==> src/rtl/vga_sync_gen.sv <==
// VGA raster timing generator, 800x600@60Hz at a 40 MHz pixel clock by default.
// A free-running horizontal/vertical counter pair is decoded into regions.
// Stage 1 registers the pixel request, the pixel coordinates and the raw syncs.
// Stage 2 registers the blanked RGB from upstream together with the syncs and DE,
// so everything at the pins lines up two clocks after the count.
module vga_sync_gen #(
  parameter int   H_ACTIVE = 800,
  parameter int   H_FP     = 40,
  parameter int   H_SYNC   = 128,
  parameter int   H_BP     = 88,
  parameter int   V_ACTIVE = 600,
  parameter int   V_FP     = 1,
  parameter int   V_SYNC   = 4,
  parameter int   V_BP     = 23,
  parameter logic HS_POL   = 1'b1,
  parameter logic VS_POL   = 1'b1,
  parameter int   RGB_W    = 16
) (
  input  logic             clk_in,
  input  logic             rst,
  output logic [10:0]      pixel_x,
  output logic [9:0]       pixel_y,
  output logic             pixel_req,
  input  logic [RGB_W-1:0] rgb_in,
  output logic             line_start,
  output logic             frame_start,
  output logic             vga_hs,
  output logic             vga_vs,
  output logic             vga_de,
  output logic [RGB_W-1:0] vga_rgb
);

  localparam logic [10:0] H_FP_START   = 11'(H_ACTIVE);
  localparam logic [10:0] H_SYNC_START = 11'(H_ACTIVE + H_FP);
  localparam logic [10:0] H_BP_START   = 11'(H_ACTIVE + H_FP + H_SYNC);
  localparam logic [10:0] H_LAST       = 11'(H_ACTIVE + H_FP + H_SYNC + H_BP - 1);
  localparam logic [9:0]  V_FP_START   = 10'(V_ACTIVE);
  localparam logic [9:0]  V_SYNC_START = 10'(V_ACTIVE + V_FP);
  localparam logic [9:0]  V_BP_START   = 10'(V_ACTIVE + V_FP + V_SYNC);
  localparam logic [9:0]  V_LAST       = 10'(V_ACTIVE + V_FP + V_SYNC + V_BP - 1);

  logic [10:0] hcnt;
  logic [9:0]  vcnt;
  logic        h_last, v_last;
  logic        h_act, v_act, in_active;
  logic        h_sync, v_sync;
  logic        hs1, vs1;

  // Region decode; >= on the terminal compare keeps the counters bounded.
  assign h_last    = (hcnt >= H_LAST);
  assign v_last    = (vcnt >= V_LAST);
  assign h_act     = (hcnt < H_FP_START);
  assign v_act     = (vcnt < V_FP_START);
  assign in_active = h_act & v_act;
  assign h_sync    = (hcnt >= H_SYNC_START) && (hcnt < H_BP_START);
  assign v_sync    = (vcnt >= V_SYNC_START) && (vcnt < V_BP_START);

  // Raster counters: hcnt wraps every line, vcnt advances on the hcnt wrap.
  always_ff @(posedge clk_in or posedge rst) begin
    if (rst) begin
      hcnt <= '0;
      vcnt <= '0;
    end else if (h_last) begin
      hcnt <= '0;
      vcnt <= v_last ? '0 : vcnt + 10'd1;
    end else begin
      hcnt <= hcnt + 11'd1;
    end
  end

  // Stage 1: pixel request to upstream, frame/line markers and raw syncs.
  // vs1 follows vcnt only, so vsync switches at hcnt=0, independent of hsync.
  always_ff @(posedge clk_in or posedge rst) begin
    if (rst) begin
      pixel_req   <= 1'b0;
      pixel_x     <= '0;
      pixel_y     <= '0;
      line_start  <= 1'b0;
      frame_start <= 1'b0;
      hs1         <= ~HS_POL;
      vs1         <= ~VS_POL;
    end else begin
      pixel_req   <= in_active;
      pixel_x     <= in_active ? hcnt : '0;
      pixel_y     <= in_active ? vcnt : '0;
      line_start  <= (hcnt == 11'd0) && v_act;
      frame_start <= (hcnt == 11'd0) && (vcnt == 10'd0);
      hs1         <= h_sync ? HS_POL : ~HS_POL;
      vs1         <= v_sync ? VS_POL : ~VS_POL;
    end
  end

  // Stage 2: capture upstream pixel while stage 1 is valid, delay syncs/DE to match.
  always_ff @(posedge clk_in or posedge rst) begin
    if (rst) begin
      vga_rgb <= '0;
      vga_hs  <= ~HS_POL;
      vga_vs  <= ~VS_POL;
      vga_de  <= 1'b0;
    end else begin
      vga_rgb <= pixel_req ? rgb_in : '0;
      vga_hs  <= hs1;
      vga_vs  <= vs1;
      vga_de  <= pixel_req;
    end
  end

endmodule

==> config.mk <==
export PLATFORM = ihp-sg13g2
export DESIGN_NAME = vga_sync_gen
export DESIGN_NICKNAME = d
export VERILOG_FILES = /design/src/rtl/vga_sync_gen.sv
export SDC_FILE = /design/constraint.sdc
export NUM_CORES = 1
export LEC_CHECK = 0
export BUFFER_PORTS_ARGS = -buffer_cell sg13g2_buf_4
export CORE_MARGIN = 30
export CORE_UTILIZATION = 53
export CTS_BUF_LIST = sg13g2_buf_4 sg13g2_buf_8 sg13g2_buf_16
export CTS_CLUSTER_DIAMETER = 60
export DETAILED_ROUTE_END_ITERATION = 7
export GPL_TIMING_DRIVEN = 0
export PLACE_DENSITY = 0.81
export SLEW_MARGIN = 15
export SYNTH_ARGS = -nofsm -noshare
export SYNTH_HDL_FRONTEND = slang
export SYNTH_SLANG_ARGS = --single-unit
==> constraint.sdc <==
create_clock -name clk_in -period 1.6 [get_ports clk_in]
set_input_delay 0 -clock clk_in [delete_from_list [all_inputs] [get_ports clk_in]]
set_output_delay 0 -clock clk_in [all_outputs]
set_load 0.01 [all_outputs]
==> results by group, run 1 <==
Run status
  • Status: complete, but fails checks
  • Violated checks: fanout limit

Synth
  • Unique cell type count in the Yosys netlist: 25
  • Post-Syn Instances: 222
  • Syn Nets: 240
  • Synth warn: 1
  • FF+latch count, synth: 65
  • Mapped Avg Cell Area: 21.0 um^2
  • Mapped cell area: between 0.004 and 0.005 mm^2
  • Sequential element share of the synthesized area: 0.682

Floorplanning
  • Die ar.: between 0.02 and 0.025 mm^2
  • Die height: 154 um
  • IO Count: between 60 and 70
  • Row count: 24
  • Initial core utilization: 0.552
  • Die X: between 150 and 200 um
  • N_taps: 0
  • Core outline area: ~0.0084 mm^2

Critical path
  • CP Capture Type: flop
  • Crit-path cells: buf_2 > buf_1 > a21oi_1 > nand2b_1 > a21oi_2 > nor2_2 > buf_2 > buf_2 > buf_1 > and2_1
  • Slowest stage delay, CP: 0.18 ns
  • Flop2flop setup slack: just under 0.05 ns
  • Critical Path Source: vcnt[3]$_DFFE_PP0P_
  • Setup crit end: pixel_y[2]$_DFF_PP0_
  • R2R Path End: pixel_y[2]$_DFF_PP0_
  • Worst path bufs/invs: 5
  • Critical path arrival: about 1.9 ns
  • Crit-path leading delay family: buffers and inverters
  • R2R Path Start: vcnt[3]$_DFFE_PP0P_
  • Crit Path Class: flop to flop
  • CP Launch Type: flop
  • CP dominant cell by count: buf_2
  • Crit-path slowest cell: dfrbpq_1
  • CP required: 1.93 ns
  • WP depth: 10
  • Crit-path max FO: 8
  • Reg2Reg Depth: 10

Global routing
  • Largest net degree at the start of global routing: 17
  • Vias in the first global route: around 2.3k
  • Total grt overflow: 0
  • First-pass GRT wire length: roughly 20,000 um
  • Antenna violations before repair: 0
  • Tot GR Track Use: 0.0786

STA
  • Clock skew: 0.00464 ns
  • Period utilization: 0.969
  • Max frequency: around 650 MHz
  • Relative slew slack: 0.872
  • Hold Violations, Final: 0
  • # setup viols final: 0
  • Setup slack after layout: 0.0497 ns
  • Post-layout min period: between 1.5 and 2 ns
  • Min Hold Slack: ~0.085 ns
  • Pins over their fanout limit: 1
  • Slew @ Worst Pin: 0.321 ns
  • Max Slew Vio Count: 0

Layout
  • Nets: 359
  • Fillers: between 200 and 250
  • Fin cells: ~350
  • Final Cell Area: around 0.0068 mm^2
  • ANT cells: 0
  • Multi-input gate area: about 0.0014 mm^2
  • Share of layout cells above drive strength 1: 0.240
  • Commonest non-fill, non-tap cell in the layout: dfrbpq_1
  • Area grow syn2layout: 45.8%
  • Most frequent cells in the layout: dfrbpq_1 (65), buf_4 (60), and2_1 (37), buf_1 (25), inv_1 (21)
  • FF/Latch Area: ~0.0032 mm^2

Min path
  • Min-Delay Path Class: input port to flop
  • Hold Path Depth: 3

CTS
  • CTS tree: built
  • Clk root buf: buf_4
  • CTS buffer count: 17
  • Clk Latency, worst-skew pair: approximately 0.45 ns
  • Clk pin slew, worst setup/hold paths: ~0.04 ns
  • Max Root-Sink Buffers: 2
  • CTS HTree Levels: 4
  • CTS sink cnt: 65

Power
  • Part of the power in registers: 0.482
  • Cell Int Power: 0.00380 W
  • Power per cell area: around 660 mW/mm^2
  • Logic pwr share: 0.028
  • Pleak: ~190 nW
  • Total power: ~0.0045 W
  • Sw frac: 0.160
  • Switch Pwr: a little over 0.0007 W
  • Worst IR drop on VDD: 3080 uV
  • Clock share of power: 0.489

Placement
  • Final HPWL DP: a little over 7000 um
  • Place WS: between 0.1 and 0.15 ns
  • Input/output buffers: ~60
  • Gpl congestion: ~0.57
  • Placed instance count: ~300
  • Placed Area: about 0.0057 mm^2

Route
  • TritonRoute pass-1 iters: 4
  • Vias: ~2.4k
  • DRC viols: 0
  • DRT iter0 DRCs: 302
  • Post-DR wirelength/cell: around 39 um
  • Detailed Route WL: 13,700 um
  • Number of routed nets with antenna violations: 0
  • Vias per cell: 6.76

Job
  • Max cap viols: 0
-- worst register-to-register path: stages, from the launching register on --
cell	delay, ns
dfrbpq_1	0.18
buf_2	0.08
buf_1	0.18
a21oi_1	0.11
nand2b_1	0.12
a21oi_2	0.17
nor2_2	0.07
buf_2	0.13
buf_2	0.11
buf_1	0.15
and2_1	0.13
-- metrics by stage --
stage	setup TNS, ns	util
2_1_floorplan	0	-
6_report	0	0.805
5_1_grt	-0.00692	0.805
4_1_cts	0	0.802
3_5_place_dp	0	0.672
3_3_place_gp	-7.73	0.654
-- power groups by stage --
| stage | sequential [W] | combinational, W | clock [W] |
|---|---|---|---|
| after floorplan | 0.00221 | 0.0000238 | 0 |
| after global routing | 0.00218 | 0.000134 | 0.00228 |
| final | 0.00218 | 0.000128 | 0.00221 |
| after detailed placement | 0.00220 | 0.0000905 | 0 |
| after global placement | 0.00221 | 0.0000805 | 0 |
| after CTS | 0.00218 | 0.000124 | 0.00218 |
-- sequential cells by signal, indices dropped and copies added, names as in the netlist, 10 cells and up --
| signal | count |
|---|---|
| vga_rgb | 16 |
| vcnt | 10 |
| pixel_x | 10 |
| pixel_y | 10 |
| hcnt | 11 |
-- cells by family (layout without fill, tap and decap cells) --
kind of cell | count (synthesis) | count (layout) | synth area share
simple gates | 105 | 105 | 0.197
flops | 65 | 65 | 0.682
compound gates | 28 | 28 | 0.0641
buf+inv | 12 | 144 | 0.0210
xor+xnor | 11 | 11 | 0.0342
other cells | 1 | 1 | 0.00156
-- cells in the mapped netlist (all sizes together) --
| master | count | area share |
|---|---|---|
| nand2 | 13 | 0.020 |
| a21oi | 7 | 0.015 |
| nand4 | 3 | 0.0070 |
| a22oi | 5 | 0.012 |
| a21o | 8 | 0.022 |
| or2 | 3 | 0.0058 |
| nand2b | 5 | 0.0097 |
| nor2 | 17 | 0.027 |
| dfrbpq | 65 | 0.68 |
| nor4 | 6 | 0.014 |
| and2 | 37 | 0.072 |
| nand3 | 8 | 0.016 |
| nor2b | 4 | 0.0078 |
| nor3 | 9 | 0.017 |
| buf | 6 | 0.014 |
| xor2 | 6 | 0.019 |
| tielo | 1 | 0.0016 |
| o21ai | 8 | 0.016 |
| inv | 6 | 0.0070 |
| xnor2 | 5 | 0.016 |
-- worst min path at each step --
stage,from,to,slack [ns]
finish,rgb_in[3],vga_rgb[3]$_DFF_PP0_,0.09
floorplan,rgb_in[14],vga_rgb[14]$_DFF_PP0_,0.09
global placement,rgb_in[14],vga_rgb[14]$_DFF_PP0_,0.15
CTS,rgb_in[6],vga_rgb[6]$_DFF_PP0_,0.08
global route,rgb_in[3],vga_rgb[3]$_DFF_PP0_,0.07
detailed placement,rgb_in[14],vga_rgb[14]$_DFF_PP0_,0.16
-- metal layers --
metal / wire, um / track usage / up-vias
Metal1: - / - / 1048
Metal5: 0 / 0 / -
Metal4: 575 / 0 / 0
Metal2: 7180 / 0.207 / 1214
Metal3: 5970 / 0.117 / 131
-- timing repair --
| item | CTS | global route |
|---|---|---|
| hold buffers | 17 | 0 |
| setup endpoints to repair | 0 | 10 |
| endpoints found under the hold margin | 19 | 0 |
| resized for setup | 0 | 2 |
| setup buffers | 0 | 3 |
-- cell type report --
cell class / instances / area share
timing repair buffer: 100 / 0.193
inverter: 6 / 0.00480
clock buffer: 17 / 0.109
tie: 1 / 0.00107
sequential: 65 / 0.468
buffer: 6 / 0.00960
multi-input combinational: 144 / 0.203
clock inverter: 15 / 0.0120
(Power assumes the default switching activity.)
==> inputs of run 2 (changes only) <==
--- a/config.mk
+++ b/config.mk
@@ -5,12 +5,12 @@
 export SDC_FILE = /design/constraint.sdc
 export NUM_CORES = 1
 export LEC_CHECK = 0
-export BUFFER_PORTS_ARGS = -buffer_cell sg13g2_buf_4
 export CORE_MARGIN = 30
-export CORE_UTILIZATION = 53
+export CORE_UTILIZATION = 60
 export CTS_BUF_LIST = sg13g2_buf_4 sg13g2_buf_8 sg13g2_buf_16
 export CTS_CLUSTER_DIAMETER = 60
 export DETAILED_ROUTE_END_ITERATION = 7
+export DONT_BUFFER_PORTS = 1
 export GPL_TIMING_DRIVEN = 0
 export PLACE_DENSITY = 0.81
 export SLEW_MARGIN = 15
==> run 2 against run 1 <==
Effect of this change: the run ends with fanout limit, setup timing unresolved; sequential share of layout area grew 5.9 points; global-route usage decreased by 0.56 points; flip-flop and latch count stayed put; clock skew rose by 0.0019 ns; critical path depth stayed put; clock power hardly changed; largest cell class unchanged; largest power group unchanged.
==> results by group, run 2 (synthesized netlist as in run 1, its figures left out) <==
Route
  • TritonRoute pass-1 iters: 4
  • Vias: 2,274
  • DRT iter0 DRCs: around 240
  • Detailed Route WL: roughly 14,000 um
  • Number of routed nets with antenna violations: 0
  • Vias per cell: 7.63
  • DRC viols: 0
  • Post-DR wirelength/cell: around 46 um

Floorplanning
  • Die height: roughly 150 um
  • Row count: 23
  • Core outline area: ~0.0076 mm^2
  • N_taps: 0
  • Die X: between 100 and 150 um
  • Initial core utilization: 0.611
  • IO Count: between 60 and 70
  • Die ar.: 0.0220 mm^2

Critical path
  • Reg2Reg Depth: 10
  • CP Capture Type: flop
  • CP dominant cell by count: buf_2
  • Crit-path max FO: 8
  • Crit-path slowest cell: buf_1
  • Crit Path Class: flop to flop
  • CP required: 1.92 ns
  • Slowest stage delay, CP: 0.20 ns
  • Crit-path cells: buf_2 > buf_1 > a21oi_1 > nand2b_1 > a21oi_2 > nor2_2 > buf_2 > buf_2 > buf_2 > and2_1
  • Critical path arrival: just under 2 ns
  • CP Launch Type: flop

Placement
  • Placed Area: a little under 0.005 mm^2
  • Final HPWL DP: roughly 6200 um
  • Gpl congestion: 0.555
  • Input/output buffers: 0

Layout
  • Share of layout cells above drive strength 1: 0.0973
  • Most frequent cells in the layout: dfrbpq_1 (65), and2_1 (37), dlygate4sd3_1 (23), inv_1 (21), buf_1 (20)
  • Commonest non-fill, non-tap cell in the layout: dfrbpq_1
  • Max reg flops: 16
  • Top Registers: vga_rgb (16), hcnt (11)
  • Nets: between 300 and 400
  • Fillers: approximately 210
  • ANT cells: 0
  • Post-Route Utilization: 0.791
  • Final Cell Area: around 0.0060 mm^2
  • Area grow syn2layout: 29.4%
  • Reg with most FFs: vga_rgb

Power
  • Worst IR drop on VDD: roughly 3300 uV
  • Pleak: 170 nW
  • Power per cell area: 746 mW/mm^2

Run status
  • Violated checks: fanout limit, setup timing
  • Status: complete, but fails checks

CTS
  • Clk root buf: buf_4
  • CTS buffer count: 17
  • Clk pin slew, worst setup/hold paths: 0.04 ns
  • Clk Latency, worst-skew pair: between 0.4 and 0.5 ns
  • CTS tree: built
  • Max Root-Sink Buffers: 2
  • CTS HTree Levels: 4
  • CTS sink cnt: 65

STA
  • Setup slack after layout: -0.0348 ns
  • # setup viols final: 4
  • Max Slew Vio Count: 0
  • Hold Violations, Final: 0
  • Post-layout min period: roughly 1.6 ns
  • Relative slew slack: 0.863
  • Clock skew: around 0.0066 ns
  • Slew @ Worst Pin: around 0.34 ns
  • Max frequency: between 600 and 700 MHz
  • Period utilization: 1.02
  • Pins over their fanout limit: 1
  • Min Hold Slack: approximately 0.027 ns

Min path
  • Hold Path Depth: 2
  • Min-Delay Path Class: input port to flop

Global routing
  • Antenna violations before repair: 0
  • Largest net degree at the start of global routing: 17
  • First-pass GRT wire length: 16,600 um
  • Tot GR Track Use: 0.0729
  • Vias in the first global route: around 2k
  • Total grt overflow: 0

Job
  • Max cap viols: 0
run 2: changes by cell type in the layout (fill, tap and decap cells not counted):
| cell | delta |
|---|---|
| buf_2 | +2 |
| nor4_1 | -1 |
| dlygate4sd3_1 | +6 |
| buf_4 | -59 |
| nor4_2 | +1 |
| buf_1 | -5 |
run 2: final timing paths:
check	to	from	slack, ns
max	pixel_y[8]$_DFF_PP0_	vcnt[3]$_DFFE_PP0P_	-0.03
min in group asynchronous	vga_rgb[2]$_DFF_PP0_	rst	0.49
min reg2reg	vga_vs$_DFF_PP0_	vs1$_DFF_PP0_	0.20
min	vga_rgb[1]$_DFF_PP0_	rgb_in[1]	0.03
max reg2reg	pixel_y[8]$_DFF_PP0_	vcnt[3]$_DFFE_PP0P_	-0.03
max in group asynchronous	pixel_y[5]$_DFF_PP0_	rst	0.54
run 2: final cells by class:
class	instances	area [um^2]	share of cell area
clock buffer	17	740	0.123
sequential	65	3180	0.527
buffer	6	65.3	0.0108
inverter	6	32.7	0.00541
multi-input combinational	144	1390	0.231
tie	1	7.26	0.00120
timing repair buffer	44	533	0.0883
clock inverter	15	81.6	0.0135
run 2: repair_timing:
action                                  CTS  global route
pin swaps                                 0             1
endpoints found under the hold margin    21             5
resized for setup                         1             3
hold buffers                             18             5
endpoints found under the setup margin    8            12
setup buffers                             0             2
run 2: worst max-delay path: cells and delay by family (launching register included):
family | cells | cell delay, ns
simple gates | 3 | 0.35
compound gates | 2 | 0.30
buf+inv | 5 | 0.69
flops | 1 | 0.18
run 2: report_power, final:
group          total [W]  switching [W]  internal [W]
Combinational  0.0000803      0.0000388     0.0000415
Clock            0.00223       0.000682       0.00155
Sequential       0.00219      0.0000125       0.00218
run 2: through the flow:
stage	total power [W]	setup WS (ns)	TNS [ns]	instances
2_1_floorplan	0.00223	0.255	0	222
3_3_place_gp	0.00224	-0.0303	-1.22	222
6_report	0.00450	-0.0348	-0.0761	298
3_5_place_dp	0.00225	0.0912	0	241
5_1_grt	0.00457	-0.0601	-0.256	298
4_1_cts	0.00442	0.00619	0	291
run 2: layer usage:
| layer | wire (um) | part of all wire | global-route usage |
|---|---|---|---|
| Metal2 | 6680 | 0.49 | 0.187 |
| Metal3 | 5930 | 0.43 | 0.112 |
| Metal4 | 1090 | 0.079 | 0.000826 |
| Metal5 | 38 | 0.0028 | 0 |
==> inputs of run 3 (changes only) <==
--- a/config.mk
+++ b/config.mk
@@ -13,6 +13,7 @@
 export DONT_BUFFER_PORTS = 1
 export GPL_TIMING_DRIVEN = 0
 export PLACE_DENSITY = 0.81
+export SETUP_SLACK_MARGIN = 0.3
 export SLEW_MARGIN = 15
 export SYNTH_ARGS = -nofsm -noshare
 export SYNTH_HDL_FRONTEND = slang
==> run 3 against run 2 <==
Effect of this change: the run ends with fanout limit unresolved; clock skew is 0.0061 ns higher; sequential power hardly changed; highest routed layer unchanged; clock power hardly changed; register-to-register slack better by 0.23 ns; total power is 0.11% higher; die area stayed put; clock-buffer cell count stayed put; maximum frequency is 16% higher.
==> results by group, run 3 (synthesized netlist as in run 1, its figures left out) <==
Critical path
  • CP Capture Type: flop
  • Crit-path cells: nor4_2 > nor2b_2 > buf_1 > a21oi_2 > buf_2 > buf_1 > nor2_1
  • Slowest stage delay, CP: approximately 0.26 ns
  • Critical path arrival: about 1.7 ns
  • CP Launch Type: flop
  • Crit-path leading delay family: simple AND/OR/NAND/NOR gates
  • Crit Path Class: flop to flop
  • Crit-path max FO: 8
  • CP required: ~1.9 ns
  • CP dominant cell by count: buf_1
  • Crit-path slowest cell: dfrbpq_1
  • Worst path bufs/invs: 3

Placement
  • Final HPWL DP: between 6000 and 7000 um
  • Placed Area: between 0.004 and 0.005 mm^2
  • Gpl congestion: 0.559
  • Input/output buffers: 0

Route
  • TritonRoute pass-1 iters: 4
  • Detailed Route WL: 14,500 um
  • Number of routed nets with antenna violations: 0
  • DRT iter0 DRCs: roughly 270
  • Vias: around 2.3k
  • DRC viols: 0
  • Vias per cell: roughly 7.3
  • Post-DR wirelength/cell: roughly 47 um

Floorplanning
  • Die height: 148 um
  • Core outline area: between 0.007 and 0.008 mm^2
  • IO Count: between 60 and 70
  • Row count: 23
  • Die X: 148 um
  • Initial core utilization: 0.611
  • N_taps: 0
  • Die ar.: 0.0220 mm^2

Layout
  • Max reg flops: 16
  • Reg with most FFs: vga_rgb
  • Area grow syn2layout: 33.7%
  • ANT cells: 0
  • Commonest non-fill, non-tap cell in the layout: dfrbpq_1
  • Share of layout cells above drive strength 1: 0.158
  • Final Cell Area: a little over 0.006 mm^2
  • Most frequent cells in the layout: dfrbpq_1 (58), and2_1 (37), buf_1 (31), dlygate4sd3_1 (22), inv_1 (20)
  • Nets: 315
  • Top Registers: vga_rgb (16), hcnt (11)

CTS
  • CTS buffer count: 17
  • Clk pin slew, worst setup/hold paths: 0.04 ns
  • CTS HTree Levels: 4
  • Clk root buf: buf_4
  • Max Root-Sink Buffers: 2
  • CTS sink cnt: 65
  • CTS tree: built
  • Clk Latency, worst-skew pair: 0.46 ns

STA
  • Slew @ Worst Pin: between 0.3 and 0.4 ns
  • Fin Setup TNS: 0 ns
  • # setup viols final: 0
  • Period utilization: 0.880
  • Relative slew slack: 0.871
  • Max Slew Vio Count: 0
  • Post-layout min period: roughly 1.4 ns
  • Pins over their fanout limit: 1
  • Max frequency: ~710 MHz
  • RSZ-0062 raised after global routing: no
  • Hold Violations, Final: 0
  • Clock skew: around 0.013 ns

Global routing
  • Antenna violations before repair: 0
  • Vias in the first global route: approximately 2.1k
  • Total grt overflow: 0
  • Tot GR Track Use: 0.0785
  • First-pass GRT wire length: about 18,000 um
  • Largest net degree at the start of global routing: 17

Power
  • Pleak: 160 nW
  • Worst IR drop on VDD: between 3000 and 4000 uV
  • Power per cell area: 722 mW/mm^2

Run status
  • Violated checks: fanout limit
  • Status: complete, but fails checks

Job
  • Max cap viols: 0

Min path
  • Min-Delay Path Class: input port to flop
==> run 3: cell types whose count changed in the layout (fill, tap and decap cells not counted), sizes merged <==
cell | previous run | this run
dlygate4sd3 | 23 | 22
buf | 44 | 57
==> run 3: path summary, 6_finish.rpt <==
kind / startpoint / to / slack (ns) / cells past startpoint
max: hcnt[8]$_DFF_PP0_ / hcnt[8]$_DFF_PP0_ / 0.19 / 7
min: rgb_in[1] / vga_rgb[1]$_DFF_PP0_ / 0.03 / 2
max reg2reg: hcnt[8]$_DFF_PP0_ / hcnt[8]$_DFF_PP0_ / 0.19 / 7
min reg2reg: hs1$_DFF_PP0_ / vga_hs$_DFF_PP0_ / 0.19 / 0
max in group asynchronous: rst / pixel_y[3]$_DFF_PP0_ / 0.75 / 5
min in group asynchronous: rst / vga_rgb[3]$_DFF_PP0_ / 0.25 / 3
==> run 3: metrics by stage <==
step                power, W  instances  worst slack, ns  utilization  hold WS (ns)
finish               0.00451        310            0.191        0.817        0.0311
floorplan            0.00223        222            0.440            -        0.0865
CTS                  0.00442        296            0.290        0.786       0.00287
global route         0.00458        310            0.149        0.817       0.00288
detailed placement   0.00225        241            0.122        0.629        0.0923
global placement     0.00224        222            0.287        0.611        0.0878
==> run 3: final cells by class <==
class	instances	area (um^2)
buffer	6	65.3
clock buffer	17	740
clock inverter	15	81.6
fill	195	1400
inverter	6	34.5
multi-input combinational	144	1450
sequential	65	3200
tie	1	7.26
timing repair buffer	56	660
==> run 3: worst register-to-register path, delay by kind of cell (launching register included) <==
kind	cells	stage delay (ns)
AND/OR/NAND/NOR	3	0.50
AO/OA/AOI/OAI	1	0.11
flip-flops	1	0.26
buffers and inverters	3	0.40
==> run 3: where the power goes <==
group          internal (W)  switching (W)  total [W]
sequential          0.00218      0.0000117    0.00219
clock               0.00155       0.000687    0.00224
combinational     0.0000402      0.0000379  0.0000782
==> run 3: what timing repair did <==
item / in CTS / in global routing
resized for setup: 10 / 21
pin swaps: 4 / 6
hold buffers: 19 / 3
endpoints found under the hold margin: 17 / 3
setup buffers: 4 / 11
setup endpoints to repair: 35 / 25
==> run 3: per-layer routing <==
layer | up-vias | routed length (um) | track usage
Metal2 | 1106 | 6690 | 0.201
Metal4 | 11 | 1620 | 0.00723
Metal3 | 204 | 6110 | 0.116
Metal1 | 957 | - | -
Metal5 | - | 54 | 0
